### src/rtl/demux1_2_buf.sv
// demux1_2_buf: 1-to-2 demultiplexer with a 2-entry buffer per output.
// A word offered on in_valid/in_ready is steered to output A (in_sel=0)
// or output B (in_sel=1). Each side buffers independently, so a stalled
// consumer on one side never blocks traffic to the other.
//
// Ports:
//   clk, rst                    rising-edge clock, synchronous active-high reset
//   in_valid/in_ready/in_data   input word handshake
//   in_sel                      destination select (0 = A, 1 = B)
//   a_valid/a_ready/a_data      output A handshake, a_data is the head word
//   b_valid/b_ready/b_data      output B handshake, b_data is the head word
//   a_count/b_count             words delivered per side, modulo 256

// One output channel: 2-entry FIFO with registered head, valid and counter.
module demux1_2_buf_chan #(
    parameter int unsigned WIDTH = 16
) (
    input  logic             clk,
    input  logic             rst,
    input  logic             push,
    input  logic [WIDTH-1:0] wdata,
    input  logic             ready,
    output logic             full_c,
    output logic             valid,
    output logic [WIDTH-1:0] data,
    output logic [7:0]       count
);

    typedef enum logic [1:0] {
        EMPTY = 2'd0,
        ONE   = 2'd1,
        FULL  = 2'd2
    } state_t;

    state_t           state, state_n;
    logic [WIDTH-1:0] tail, tail_n;
    logic [WIDTH-1:0] data_n;
    logic             valid_n;
    logic [7:0]       count_n;
    logic             pop;

    // State and buffer registers
    always_ff @(posedge clk) begin
        if (rst) begin
            state <= EMPTY;
            data  <= '0;
            tail  <= '0;
            valid <= 1'b0;
            count <= '0;
        end else begin
            state <= state_n;
            data  <= data_n;
            tail  <= tail_n;
            valid <= valid_n;
            count <= count_n;
        end
    end

    // Next-state, buffer movement and delivery counter
    always_comb begin
        state_n = state;
        data_n  = data;
        tail_n  = tail;
        count_n = count;
        pop     = valid & ready;

        case (state)
            EMPTY: begin
                if (push) begin
                    state_n = ONE;
                    data_n  = wdata;
                end
            end
            ONE: begin
                if (push && pop) begin
                    // Head leaves and the new word takes its place.
                    data_n = wdata;
                end else if (push) begin
                    state_n = FULL;
                    tail_n  = wdata;
                end else if (pop) begin
                    state_n = EMPTY;
                end
            end
            FULL: begin
                // Push cannot occur here: in_ready is low for a full side.
                if (pop) begin
                    state_n = ONE;
                    data_n  = tail;
                end
            end
            default: begin
                state_n = EMPTY;
            end
        endcase

        valid_n = (state_n != EMPTY);
        if (pop) begin
            count_n = count + 8'd1;
        end
    end

    // Readiness depends on state only, never on the consumer's ready.
    assign full_c = (state == FULL);

endmodule

module demux1_2_buf #(
    parameter int unsigned WIDTH = 16
) (
    input  logic             clk,
    input  logic             rst,
    input  logic             in_valid,
    output logic             in_ready,
    input  logic [WIDTH-1:0] in_data,
    input  logic             in_sel,
    output logic             a_valid,
    input  logic             a_ready,
    output logic [WIDTH-1:0] a_data,
    output logic             b_valid,
    input  logic             b_ready,
    output logic [WIDTH-1:0] b_data,
    output logic [7:0]       a_count,
    output logic [7:0]       b_count
);

    logic a_full;
    logic b_full;
    logic a_push;
    logic b_push;

    // Ready reflects only the selected side's occupancy.
    assign in_ready = in_sel ? ~b_full : ~a_full;
    assign a_push   = in_valid & in_ready & ~in_sel;
    assign b_push   = in_valid & in_ready &  in_sel;

    demux1_2_buf_chan #(.WIDTH(WIDTH)) u_chan_a (
        .clk    (clk),
        .rst    (rst),
        .push   (a_push),
        .wdata  (in_data),
        .ready  (a_ready),
        .full_c (a_full),
        .valid  (a_valid),
        .data   (a_data),
        .count  (a_count)
    );

    demux1_2_buf_chan #(.WIDTH(WIDTH)) u_chan_b (
        .clk    (clk),
        .rst    (rst),
        .push   (b_push),
        .wdata  (in_data),
        .ready  (b_ready),
        .full_c (b_full),
        .valid  (b_valid),
        .data   (b_data),
        .count  (b_count)
    );

endmodule

### config.mk
export PLATFORM = asap7
export DESIGN_NAME = demux1_2_buf
export DESIGN_NICKNAME = d
export VERILOG_FILES = /design/src/rtl/demux1_2_buf.sv
export SDC_FILE = /design/constraint.sdc
export NUM_CORES = 1
export LEC_CHECK = 0
export CORE_MARGIN = 1
export CORE_UTILIZATION = 30
export CORNER = TC
export DETAILED_ROUTE_END_ITERATION = 6
export DONT_BUFFER_PORTS = 1
export PLACE_DENSITY_LB_ADDON = 0.08
export SLEW_MARGIN = 25
export SYNTH_ARGS = -nofsm -noshare
export SYNTH_HDL_FRONTEND = slang
export SYNTH_SLANG_ARGS = --single-unit
### constraint.sdc
# times in ps, capacitances in fF
create_clock -name clk -period 610 [get_ports clk]
set_input_delay 122 -clock clk [delete_from_list [all_inputs] [get_ports clk]]
set_output_delay 122 -clock clk [all_outputs]
set_load 10 [all_outputs]
Yosys cells after proc, flatten, opt, wreduce, memory -nomap -nowiden:

Cells that the tools add are included.

* RAM bits: 0
* bits in latches: 0
* output and inout port bits: 51
* input port bits: 22
* register bits after elaboration: 86
* ROM bits: 0
* memories: 0

* equal/unequal tests: 10
* mux-type cells: 21
* reductions and logical operators: 12
* add/subtract/negate cells: 2
* bitwise gates (word level): 10
* magnitude comparators: 0
* divide/modulo/power cells: 0
* $mul: 0
* shift-type cells: 0

Operators with widths (count)
* 2-to-1 mux 16 bit: 6
* case mux 16 bit (3 select lines): 2
* 2-to-1 mux 2 bit: 10
* adder 8 x 1 -> 8 bit (second input constant): 2
* inequality test 2 x 1 -> 1 bit (second input constant): 6
* case mux 2 bit (3 select lines): 2
* AND reduction 4 bit: 2
* AND reduction 3 bit: 2
* nonzero test 3 bit: 2
* bitwise AND 1 bit: 5
* inverter 1 bit: 5
* equality test 2 x 1 -> 1 bit (second input constant): 2
* equality test 2 bit (second input constant): 2
* logical NOT 2 bit: 2
* nonzero test 2 bit: 2
* logical AND 1 bit: 2
* 2-to-1 mux 1 bit: 1

Depth between registers and ports, before layout:

Gate-level depths: netlist (run 1).

* depth after elaboration: 9
* gate-level depth with buffers: 7
* depth with buffers taken out: 4

By module:

A second synthesis (run 1) with hierarchy kept.

* cell total of the unflattened synthesis: 473
* area, all modules: 64.035 µm²

By module, submodules not included
* demux1_2_buf_chan: area an instance 31.755 µm², cells each 233, instances 2
* demux1_2_buf: area an instance 0.525 µm², cells each 7, instances 1

Worst setup path before layout (run 1):

OpenSTA, ideal clock, no wires.

* path type: input to output
* start: in in_sel
* end: out in_ready
* setup slack: 268.9 ps
* stages: 4
* required time: 488.0 ps
* data arrival time: 219.1 ps
* buffers on the path: 1
* cell sequence: BUFx4f INVx1 OR3x1 OA21x2

* cells in the longest elaborated chain, start to end: 1

RTL lines
* from (decl): RTL line 116 `input logic in_sel,`
* 2-to-1 mux 1 bit: RTL line 133 `assign in_ready = in_sel ? ~b_full : ~a_full;`
* to (decl): RTL line 114 `output logic in_ready,`

No other way between the ends.

Worst setup path in the final report (run 1):

* start: reg u_chan_b.state[0]
* end: out in_ready

* cells in the longest elaborated chain, start to end: 3

RTL lines
* from (decl): RTL line 35 `state_t state, state_n;`
* from (signal assigned): RTL line 51 `state <= state_n;`
* equality test 2 bit: RTL line 104 `assign full_c = (state == FULL);`
* inverter 1 bit: RTL line 133
* 2-to-1 mux 1 bit: RTL line 133

No other way between the ends.

==> results of run 1 <==
-- final timing paths --
check,startpoint,end,slack [ps]
hold reg to reg,u_chan_a.count[4]$_SDFFE_PP0P_,u_chan_a.count[4]$_SDFFE_PP0P_,70
setup reg to reg,u_chan_a.state[1]$_SDFF_PP0_,u_chan_a.tail[10]$_SDFFE_PP0P_,256
setup / recovery,u_chan_b.state[0]$_SDFF_PP0_,in_ready,190
hold / removal,rst,u_chan_b.valid$_SDFF_PP0_,45
-- critical path: cells and delay by family, from the launching register on --
family                 cells  cell delay, ps
DFF                        1             123
buffers and inverters      1              36
and+or+nand+nor            1              36
AOI/OAI and AO/OA          1              35
-- sequential cells by signal, indices dropped and copies added, names as in the netlist --
register        count
u_chan_a.count      8
u_chan_b.data      16
u_chan_b.count      8
u_chan_b.tail      16
u_chan_a.tail      16
u_chan_a.state      2
u_chan_b.valid      1
u_chan_b.state      2
u_chan_a.valid      1
u_chan_a.data      16
-- power groups by stage --
stage,Combinational [mW],Sequential [mW],Clock [mW]
floorplan,0.0610,0.187,0
global placement,0.0587,0.190,0
detailed placement,0.0587,0.190,0
CTS,0.0589,0.182,0.134
global route,0.0610,0.183,0.139
finish,0.0584,0.182,0.131
-- metal layers --
metal | global-route usage [%] | share of wire [%] | up-vias | routed length [um]
M1 | - | - | 1713 | -
M2 | 15.66 | 42 | 2419 | 626
M3 | 12.18 | 44 | 232 | 655
M4 | 2.902 | 9.6 | 48 | 144
M5 | 2.629 | 4.8 | 0 | 72
M6 | 0 | 0 | 0 | 0
M7 | 0 | 0 | - | 0
-- cells in the final DEF (no fill, tap or decap) --
master,count
DFFHQNx1,86
INVx1,85
OA211x2,66
AO21x1,55
AND5x1,34
OR3x1,26
NAND2x1,22
AO21x2,20
AND3x1,11
BUFx4,9
OA21x2,6
AND2x2,6
INVx3,5
NOR2x1,5
OR4x1,4
OR5x1,4
XNOR2x2,4
INVx2,3
AO31x2,3
AOI21x1,3
INVx4,2
OAI21x1,2
BUFx24,2
AO32x2,1
NAND3x1,1
OR3x2,1
OR4x2,1
NAND3x2,1
AOI211x1,1
NOR2x2,1
AO221x1,1
AO211x2,1
AND4x1,1
BUFx10,1
BUFx2,1
BUFx3,1
BUFx6f,1
-- final cells by class --
class	count	area [um2]
tap	106	3.091
multi-input combinational	281	29.66
inverter	92	4.214
clock inverter	3	0.2187
fill	998	142.5
timing repair buffer	2	0.2333
clock buffer	13	2.070
sequential	86	25.08
-- Yosys cell counts, drive strengths merged --
cell | number | area share (%)
NAND3 | 2 | 0.72
AND3 | 11 | 1.5
AND2 | 6 | 0.83
AO211 | 1 | 0.37
BUF | 45 | 6.5
OAI21 | 2 | 0.37
DFFHQN | 86 | 40
OA211 | 66 | 12
OA21 | 6 | 0.97
NAND2 | 22 | 3.1
AND5 | 34 | 6.3
AO21 | 75 | 11
AND4 | 1 | 0.16
INV | 92 | 6.7
AOI21 | 3 | 0.55
OR3 | 27 | 3.8
NOR2 | 6 | 0.92
AO31 | 3 | 1.1
XNOR2 | 4 | 1.0
OR5 | 4 | 0.74
OR4 | 5 | 0.83
AO221 | 1 | 0.23
AO32 | 1 | 0.21
AOI211 | 1 | 0.28
-- metrics by stage --
stage	hold slack [ps]	util (%)	cell area, um2	total power, mW	worst slack [ps]
floorplan	67.28	-	63.07	0.2484	268.9
global placement	70.32	30.07	62.27	0.2482	261.6
detailed placement	70.07	30.07	62.27	0.2483	260.0
CTS	42.52	31.17	64.56	0.3748	184.6
global route	40.26	31.17	64.56	0.3823	173.7
finish	45.35	31.17	64.56	0.3719	189.8
-- cell families (layout without fill, tap and decap cells) --
kind of cell    after synthesis  in the layout  share of synthesized area (%)
flops                        86             86                          39.76
buf+inv                     137            110                          13.22
xor+xnor                      4              4                          1.017
compound gates              159            159                          27.16
simple gates                118            118                          18.84
==> results.cfg, run 1 <==
[synth]
synthDistinctLibCells = 35
post_synth.cell_area_avg_um2 = 0.1251
syn-num-nets = 526
yosysWarnings = 1
postSynthCellCount = 504
netlist_area_um2 = 63.07
synth.ff_latch_count = 86
proportion_of_synthesized_chip_area_in_sequential_cells_pct = 39.76

[global_route]
grt_pass1_vias = 3999
grt_start_max_net_pins = 99
grt_pass1_wl_um = 2252
grt.overflow.total = 0
global_route_usage_over_all_layers_pct = 6.763

[place]
finalWeightedCongestion = 0.5367
hpwlAfterDp_um = 985
port_buffers = 0
dp_cells = 567

[timing]
min_period_over_period_pct = 68.89
fin_worst_skew_ps = 3.955
rsz0062_at_grt = false
fmax_ghz = 2.380
final-max-slew-violation-count = 0
finalWorstPathRequiredPeriod_ps = 420.2
tightest_slew_ps = 161.1
slew_headroom_pct = 49.64
fin_setup_tns_ps = 0
finalSetupViolations = 0
final-hold-violation-count = 0

[power_and_ir_drop]
clockPowerShare_pct = 35.3
power-per-cell-area_mw_per_mm2 = 5760
cell_internal_pwr_mw = 0.2655
p_seq_share_pct = 49.0
switchingPower_mw = 0.1063
power.leakage_nw = 56.17
switching_share_pct = 28.58
power_frac_comb_pct = 15.7
peakVddDrop_mv = 1.261

[clocking]
cts-hold-fix-buffers = 0
h-tree-depth = 3
worst_setup_hold_path_clk_slew_ps = 27
post-cts-setup-buffer-count = 0
cts_buffers = 9
ctsRootBufferMaster = BUFx4
sinks_on_clock_net = 86
cts-root-to-sink-buffers = 2
post_cts.resized_instances = 0
cts_tree = done
worstSkewPairLatency_ps = 65

[routing]
detail_route.first_pass.iterations = 4
routed_length_per_instance_um = 2.571
drt-initial-drc-count = 129
antenna_violating_nets_post_route = 0
drt_drc_violations_left = 0
detailroute.via_count = 4412
drt-vias-per-instance = 7.568
drt_wl_total_um = 1499

[layout]
drive_above_1_share_pct = 28.51
final_net_count = 494
syn2layout_area_growth_pct = 2.358
number_of_standard_cells_in_the_layout_taps_in_and_fillers_out = 583
antenna-diode-count = 0

[floorplan]
die_area_um2 = 272.2
die_w_um = 16.50
fp-row-count = 53
overall_die_height_um = 16.50
i_o_pins = 73
core_area_um2 = 207.1
initial_core_util_pct = 30.46

[setup_path]
startpoint_type = flop
worst_ep_required_time_ps = 488
critical_path.cell_chain = INVx1 -> OR3x1 -> OA21x2
crit_path_top_delay_cell = DFFHQNx1
reg2regPathDepth = 4
setup.worst_path.end_class = primary output
worst-setup-path-type = reg -> out
slowest_delay_ps = 123
worstPathArrival_ps = 298
critical_path.max_fanout = 22

[job]
cap_viol_max_count = 0

[hold_path]
min_path_type = in -> reg
whs_path_depth = 1

[status]
status = complete, no violations
Power figures use the tool's default switching activity.
==> inputs of run 2 (changes only) <==
==> constraint.sdc (replaced) <==
# times in ps, capacitances in fF
create_clock -name clk -period 400 [get_ports clk]
set_input_delay 80 -clock clk [delete_from_list [all_inputs] [get_ports clk]]
set_output_delay 80 -clock clk [all_outputs]
set_load 10 [all_outputs]
==> run 2 against run 1 <==
  * Sequential cell count is the same
  * Non-clock buffer count grew 9
  * Worst setup slack lost 110 ps
  * Wire length down 0.47%
  * Highest routed layer unchanged
  * Largest power group unchanged
  * Final area barely moved
  * Total power grew 39%
  * Critical path depth grew 1
  * Cell count is 1.5% higher
  * Register-to-register slack worse by 180 ps
  * First-iteration DRC count shrank 3.9%
  * Count of clock-buffer cells in the layout shrank 2
  * Sequential share of layout area about the same
==> results.cfg, run 2 (same netlist as run 1, synthesis figures left out) <==
[power_and_ir_drop]
p_seq_share_pct = 53.1
switchingPower_mw = 0.1624
peakVddDrop_mv = 1.921
fin_total_pwr_mw = 0.5181
power.leakage_nw = 56.14
clockPowerShare_pct = 28.9
cell_internal_pwr_mw = 0.3556
switching_share_pct = 31.35
power-per-cell-area_mw_per_mm2 = 8023
power_frac_comb_pct = 18.0

[routing]
routed_length_per_instance_um = 2.520
drt_wl_total_um = 1492
antenna_violating_nets_post_route = 0
detailroute.via_count = 4503
drt-initial-drc-count = 124
drt_drc_violations_left = 0
drt-vias-per-instance = 7.606
detail_route.first_pass.iterations = 4

[timing]
fin_setup_tns_ps = 0
rsz0062_at_grt = false
fmax_ghz = 3.110
tightest_slew_ps = 155.1
fin_worst_skew_ps = 4.006
finalSetupViolations = 0
min_period_over_period_pct = 80.39
final-hold-violation-count = 0
final-max-slew-violation-count = 0
slew_headroom_pct = 51.54
hold_ws_ps = 22.43
finalWorstPathRequiredPeriod_ps = 321.6

[setup_path]
regToRegEndpoint = u_chan_a.tail[12]$_SDFFE_PP0P_
critPathLaunch = u_chan_a.valid$_SDFF_PP0_
ff2ff_setup_slack_ps = 78
worst_ep_required_time_ps = 462
critical_path.max_fanout = 19
worstPathArrival_ps = 384
critical_path.n_buffers_inverters = 1
worstSetupEndpoint = u_chan_a.tail[12]$_SDFFE_PP0P_
reg2regPathDepth = 4
slowest_delay_ps = 84
critical_path.cell_chain = INVx4 -> AO21x1 -> NOR2x2 -> OA211x2
crit_family = compound AO/OA/AOI/OAI gates
critical_path_depth = 4
worst-setup-path-type = reg -> reg
crit_path_top_delay_cell = AO21x1
critical_path.reg2reg.startpoint = u_chan_a.valid$_SDFF_PP0_
setup.worst_path.end_class = flop
startpoint_type = flop

[layout]
drive_above_1_share_pct = 29.84
antenna-diode-count = 0
mostFrequentLayoutCells = 86 x DFFHQNx1, 85 x INVx1, 66 x OA211x2
syn2layout_area_growth_pct = 2.381
final_cell_area_um2 = 64.57
final_net_count = 503
mostFrequentLayoutCell = DFFHQNx1

[hold_path]
min_path_type = in -> reg
whs_path_depth = 2

[floorplan]
overall_die_height_um = 16.50
initial_core_util_pct = 30.46
die_area_um2 = 272.2
core_area_um2 = 207.1
die_w_um = 16.50
fp-row-count = 53
i_o_pins = 73

[global_route]
grt_start_max_net_pins = 99
global_route_usage_over_all_layers_pct = 6.681
grt_pass1_wl_um = 2233
grt_pass1_vias = 3999
grt.overflow.total = 0

[clocking]
worstSkewPairLatency_ps = 66
sinks_on_clock_net = 86
cts_buffers = 9
cts-root-to-sink-buffers = 2
worst_setup_hold_path_clk_slew_ps = 26
ctsRootBufferMaster = BUFx4
cts_tree = done
h-tree-depth = 3
post-cts-setup-buffer-count = 0

[place]
hpwlAfterDp_um = 996.4
dpl_cell_area_um2 = 62.88
finalWeightedCongestion = 0.5277
port_buffers = 0

[status]
status = complete, no violations

[job]
cap_viol_max_count = 0
==> run 2: stage by stage <==
stage	setup slack, ps	std cells	utilization, %
after floorplan	124.7	504	-
after global placement	87.60	574	30.36
after detailed placement	83.02	574	30.36
after CTS	75.73	590	31.11
after global routing	65.49	592	31.18
final	78.43	592	31.18
==> run 2: worst min-delay path by stage <==
stage / from / to / slack, ps
6_report: rst / u_chan_b.state[1]$_SDFF_PP0_ / 22
5_1_grt: rst / u_chan_b.state[1]$_SDFF_PP0_ / 19
4_1_cts: rst / u_chan_b.state[0]$_SDFF_PP0_ / 0.2
3_5_place_dp: u_chan_a.count[4]$_SDFFE_PP0P_ / u_chan_a.count[4]$_SDFFE_PP0P_ / 70
3_3_place_gp: u_chan_a.count[4]$_SDFFE_PP0P_ / u_chan_a.count[4]$_SDFFE_PP0P_ / 70
2_1_floorplan: u_chan_a.count[4]$_SDFFE_PP0P_ / u_chan_a.count[4]$_SDFFE_PP0P_ / 67
==> run 2: worst reg2reg max path: stages, from the launching register on <==
cell and delay, ps:
DFFHQNx1 81, INVx4 33, AO21x1 85, NOR2x2 69, OA211x2 51
==> run 2: what timing repair did <==
action	4_1_cts	5_1_grt
setup endpoints to repair	0	0
endpoints found under the hold margin	0	3
resized for setup	0	0
hold buffers	0	2
==> run 2: area by class of cell <==
cell class,count,area [um2]
sequential,86,25.08
tap,106,3.091
fill,973,142.5
clock buffer,11,1.152
clock inverter,5,0.3937
timing repair buffer,11,0.9914
inverter,92,4.214
multi-input combinational,281,29.66
==> run 2: power groups by stage <==
| stage | sequential (mW) | combinational, mW | clock (mW) |
|---|---|---|---|
| final | 0.275 | 0.0932 | 0.150 |
| after global routing | 0.276 | 0.0973 | 0.161 |
| after CTS | 0.275 | 0.0934 | 0.154 |
| after detailed placement | 0.286 | 0.0931 | 0 |
| after global placement | 0.287 | 0.0929 | 0 |
| after floorplan | 0.286 | 0.0930 | 0 |
==> run 2: routing by layer <==
metal	routed length (um)	vias up	GRT usage, %
M1	-	1731	-
M2	604	2504	14.68
M3	693	231	12.79
M4	145	37	3.605
M5	48	0	1.687
M6	0	0	0
M7	0	-	0
==> inputs of run 3 (changes only) <==
==> constraint.sdc (replaced) <==
# times in ps, capacitances in fF
create_clock -name clk -period 330 [get_ports clk]
set_input_delay 66 -clock clk [delete_from_list [all_inputs] [get_ports clk]]
set_output_delay 66 -clock clk [all_outputs]
set_load 10 [all_outputs]
==> run 3 against run 2 <==
  * Total power grew 30%
  * Core utilization is 0.53 points higher
  * Count of clock-buffer cells in the layout increased by 3
  * Wire length is 5.0% higher
==> results.cfg, run 3 (same netlist as run 1, synthesis figures left out) <==
[place]
port_buffers = 0
finalWeightedCongestion = 0.5393
hpwlAfterDp_um = 1054

[layout]
fillerInstances = 962
mostFrequentLayoutCells = 85 x INVx1, 85 x DFFHQNx1, 66 x OA211x2
syn2layout_area_growth_pct = 4.115
ff_latch_area_um2 = 25.09
antenna-diode-count = 0
multi_input_area_um2 = 29.66
drive_above_1_share_pct = 30.75
final_net_count = 509

[setup_path]
regToRegEndpoint = u_chan_b.data[1]$_SDFFE_PP0P_
startpoint_type = flop
crit_path_top_delay_cell = DFFHQNx2
critical_path_depth = 3
critical_path.cell_chain = INVx1 -> OR3x1 -> OA21x2
slowest_delay_ps = 83
setup.worst_path.end_class = primary output
critical_path.reg2reg.startpoint = u_chan_b.state[1]$_SDFF_PP0_
worst-setup-path-type = reg -> out
critPathLaunch = u_chan_b.state[0]$_SDFF_PP0_
ff2ff_setup_slack_ps = 49
critical_path.max_fanout = 10
critical_path.n_buffers_inverters = 1
worstSetupEndpoint = in_ready
reg2regPathDepth = 4
worst_ep_required_time_ps = 264
worstPathArrival_ps = 242
crit_family = flip-flops

[clocking]
cts_buffers = 9
h-tree-depth = 3
cts-root-to-sink-buffers = 2
post-cts-setup-buffer-count = 0
worstSkewPairLatency_ps = 65
worst_setup_hold_path_clk_slew_ps = 27
cts_tree = done
sinks_on_clock_net = 86
ctsRootBufferMaster = BUFx4

[floorplan]
i_o_pins = 73
fp-row-count = 53
overall_die_height_um = 16.50
core_area_um2 = 207.1
initial_core_util_pct = 30.46
die_w_um = 16.50
die_area_um2 = 272.2

[timing]
fin_worst_skew_ps = 4.386
finalSetupViolations = 0
min_period_over_period_pct = 93.22
fin_setup_tns_ps = 0
tightest_slew_ps = 155.0
fmax_ghz = 3.251
hold_ws_ps = 13.77
rsz0062_at_grt = false
final-hold-violation-count = 0
finalWorstPathRequiredPeriod_ps = 307.6
final-max-slew-violation-count = 0
slew_headroom_pct = 51.57

[global_route]
m2_usage_pct = 15.35
global_route_usage_over_all_layers_pct = 7.023
global_route.peak_usage_layer = M2
grt_pass1_vias = 4171
grt.overflow.total = 0
groute.layer.m4.usage_pct = 3.474
grt_start_max_net_pins = 46
grt_pass1_wl_um = 2333
global_route_m3_utilization_pct = 13.51

[routing]
routed_length_per_instance_um = 2.623
detailroute.via_count = 4604
antenna_violating_nets_post_route = 0
detail_route.first_pass.iterations = 4
drt-vias-per-instance = 7.712
drt-initial-drc-count = 116
drt_drc_violations_left = 0
drt_wl_total_um = 1566

[power_and_ir_drop]
peakVddDrop_mv = 2.200
power.leakage_nw = 58.24
power-per-cell-area_mw_per_mm2 = 10230

[job]
cap_viol_max_count = 0

[hold_path]
min_path_type = in -> reg

[status]
status = complete, no violations
run 3: cell types whose count changed in the layout (fill, tap and decap cells not counted):
| cell | before | now |
|---|---|---|
| BUFx10 | 0 | 2 |
| BUFx24 | 0 | 1 |
| BUFx3 | 8 | 14 |
| BUFx4f | 2 | 1 |
| BUFx6f | 1 | 2 |
| DFFHQNx1 | 86 | 85 |
| DFFHQNx2 | 0 | 1 |
| INVx3 | 6 | 3 |
| INVx5 | 1 | 0 |
run 3: metal layers:
| layer | vias to the layer above | part of all wire [%] | wire [um] |
|---|---|---|---|
| M1 | 1742 | - | - |
| M2 | 2525 | 39 | 604 |
| M3 | 293 | 46 | 728 |
| M4 | 44 | 12 | 182 |
| M5 | 0 | 3.3 | 51 |
| M6 | 0 | 0 | 0 |
| M7 | - | 0 | 0 |
run 3: worst min path at each step:
stage | startpoint | to | slack (ps) | cells past startpoint
after global placement | rst | u_chan_a.valid$_SDFF_PP0_ | 62 | 1
after floorplan | u_chan_a.count[4]$_SDFFE_PP0P_ | u_chan_a.count[4]$_SDFFE_PP0P_ | 67 | 2
final | in_data[4] | u_chan_b.tail[4]$_SDFFE_PP0P_ | 14 | 1
after CTS | in_data[11] | u_chan_b.tail[11]$_SDFFE_PP0P_ | 11 | 1
after global routing | in_data[4] | u_chan_b.tail[4]$_SDFFE_PP0P_ | 8 | 1
after detailed placement | rst | u_chan_a.valid$_SDFF_PP0_ | 63 | 1
run 3: area by class of cell:
type,instances,area share (%)
inverters,92,6.417
well taps,106,4.707
repair buffers,17,2.420
multi-input cells,281,45.16
clock buffers,14,2.975
clock inverters,1,0.1110
flip-flops and latches,86,38.21
run 3: stage by stage:
step / power [mW] / setup WS [ps] / utilization (%) / cells / cell area [um2]
2_1_floorplan: 0.4590 / 68.72 / - / 504 / 63.07
3_3_place_gp: 0.4626 / 54.18 / 30.69 / 581 / 63.55
3_5_place_dp: 0.4625 / 49.85 / 30.69 / 581 / 63.55
4_1_cts: 0.6772 / 6.627 / 31.70 / 597 / 65.65
5_1_grt: 0.6908 / 9.307 / 31.71 / 597 / 65.67
6_report: 0.6719 / 22.37 / 31.71 / 597 / 65.67
run 3: where the power goes:
part	leakage (nW)	switching (mW)	internal (mW)
Combinational	36.5	0.0765	0.0383
Clock	2.69	0.108	0.114
Sequential	19.1	0.00742	0.327
Total	58.2	0.192	0.479
run 3: repair_timing:
| item | CTS | global route |
|---|---|---|
| hold buffers | 1 | 0 |
| endpoints found under the setup margin | 0 | 1 |
| resized for setup | 0 | 1 |
| hold endpoints to repair | 4 | 0 |
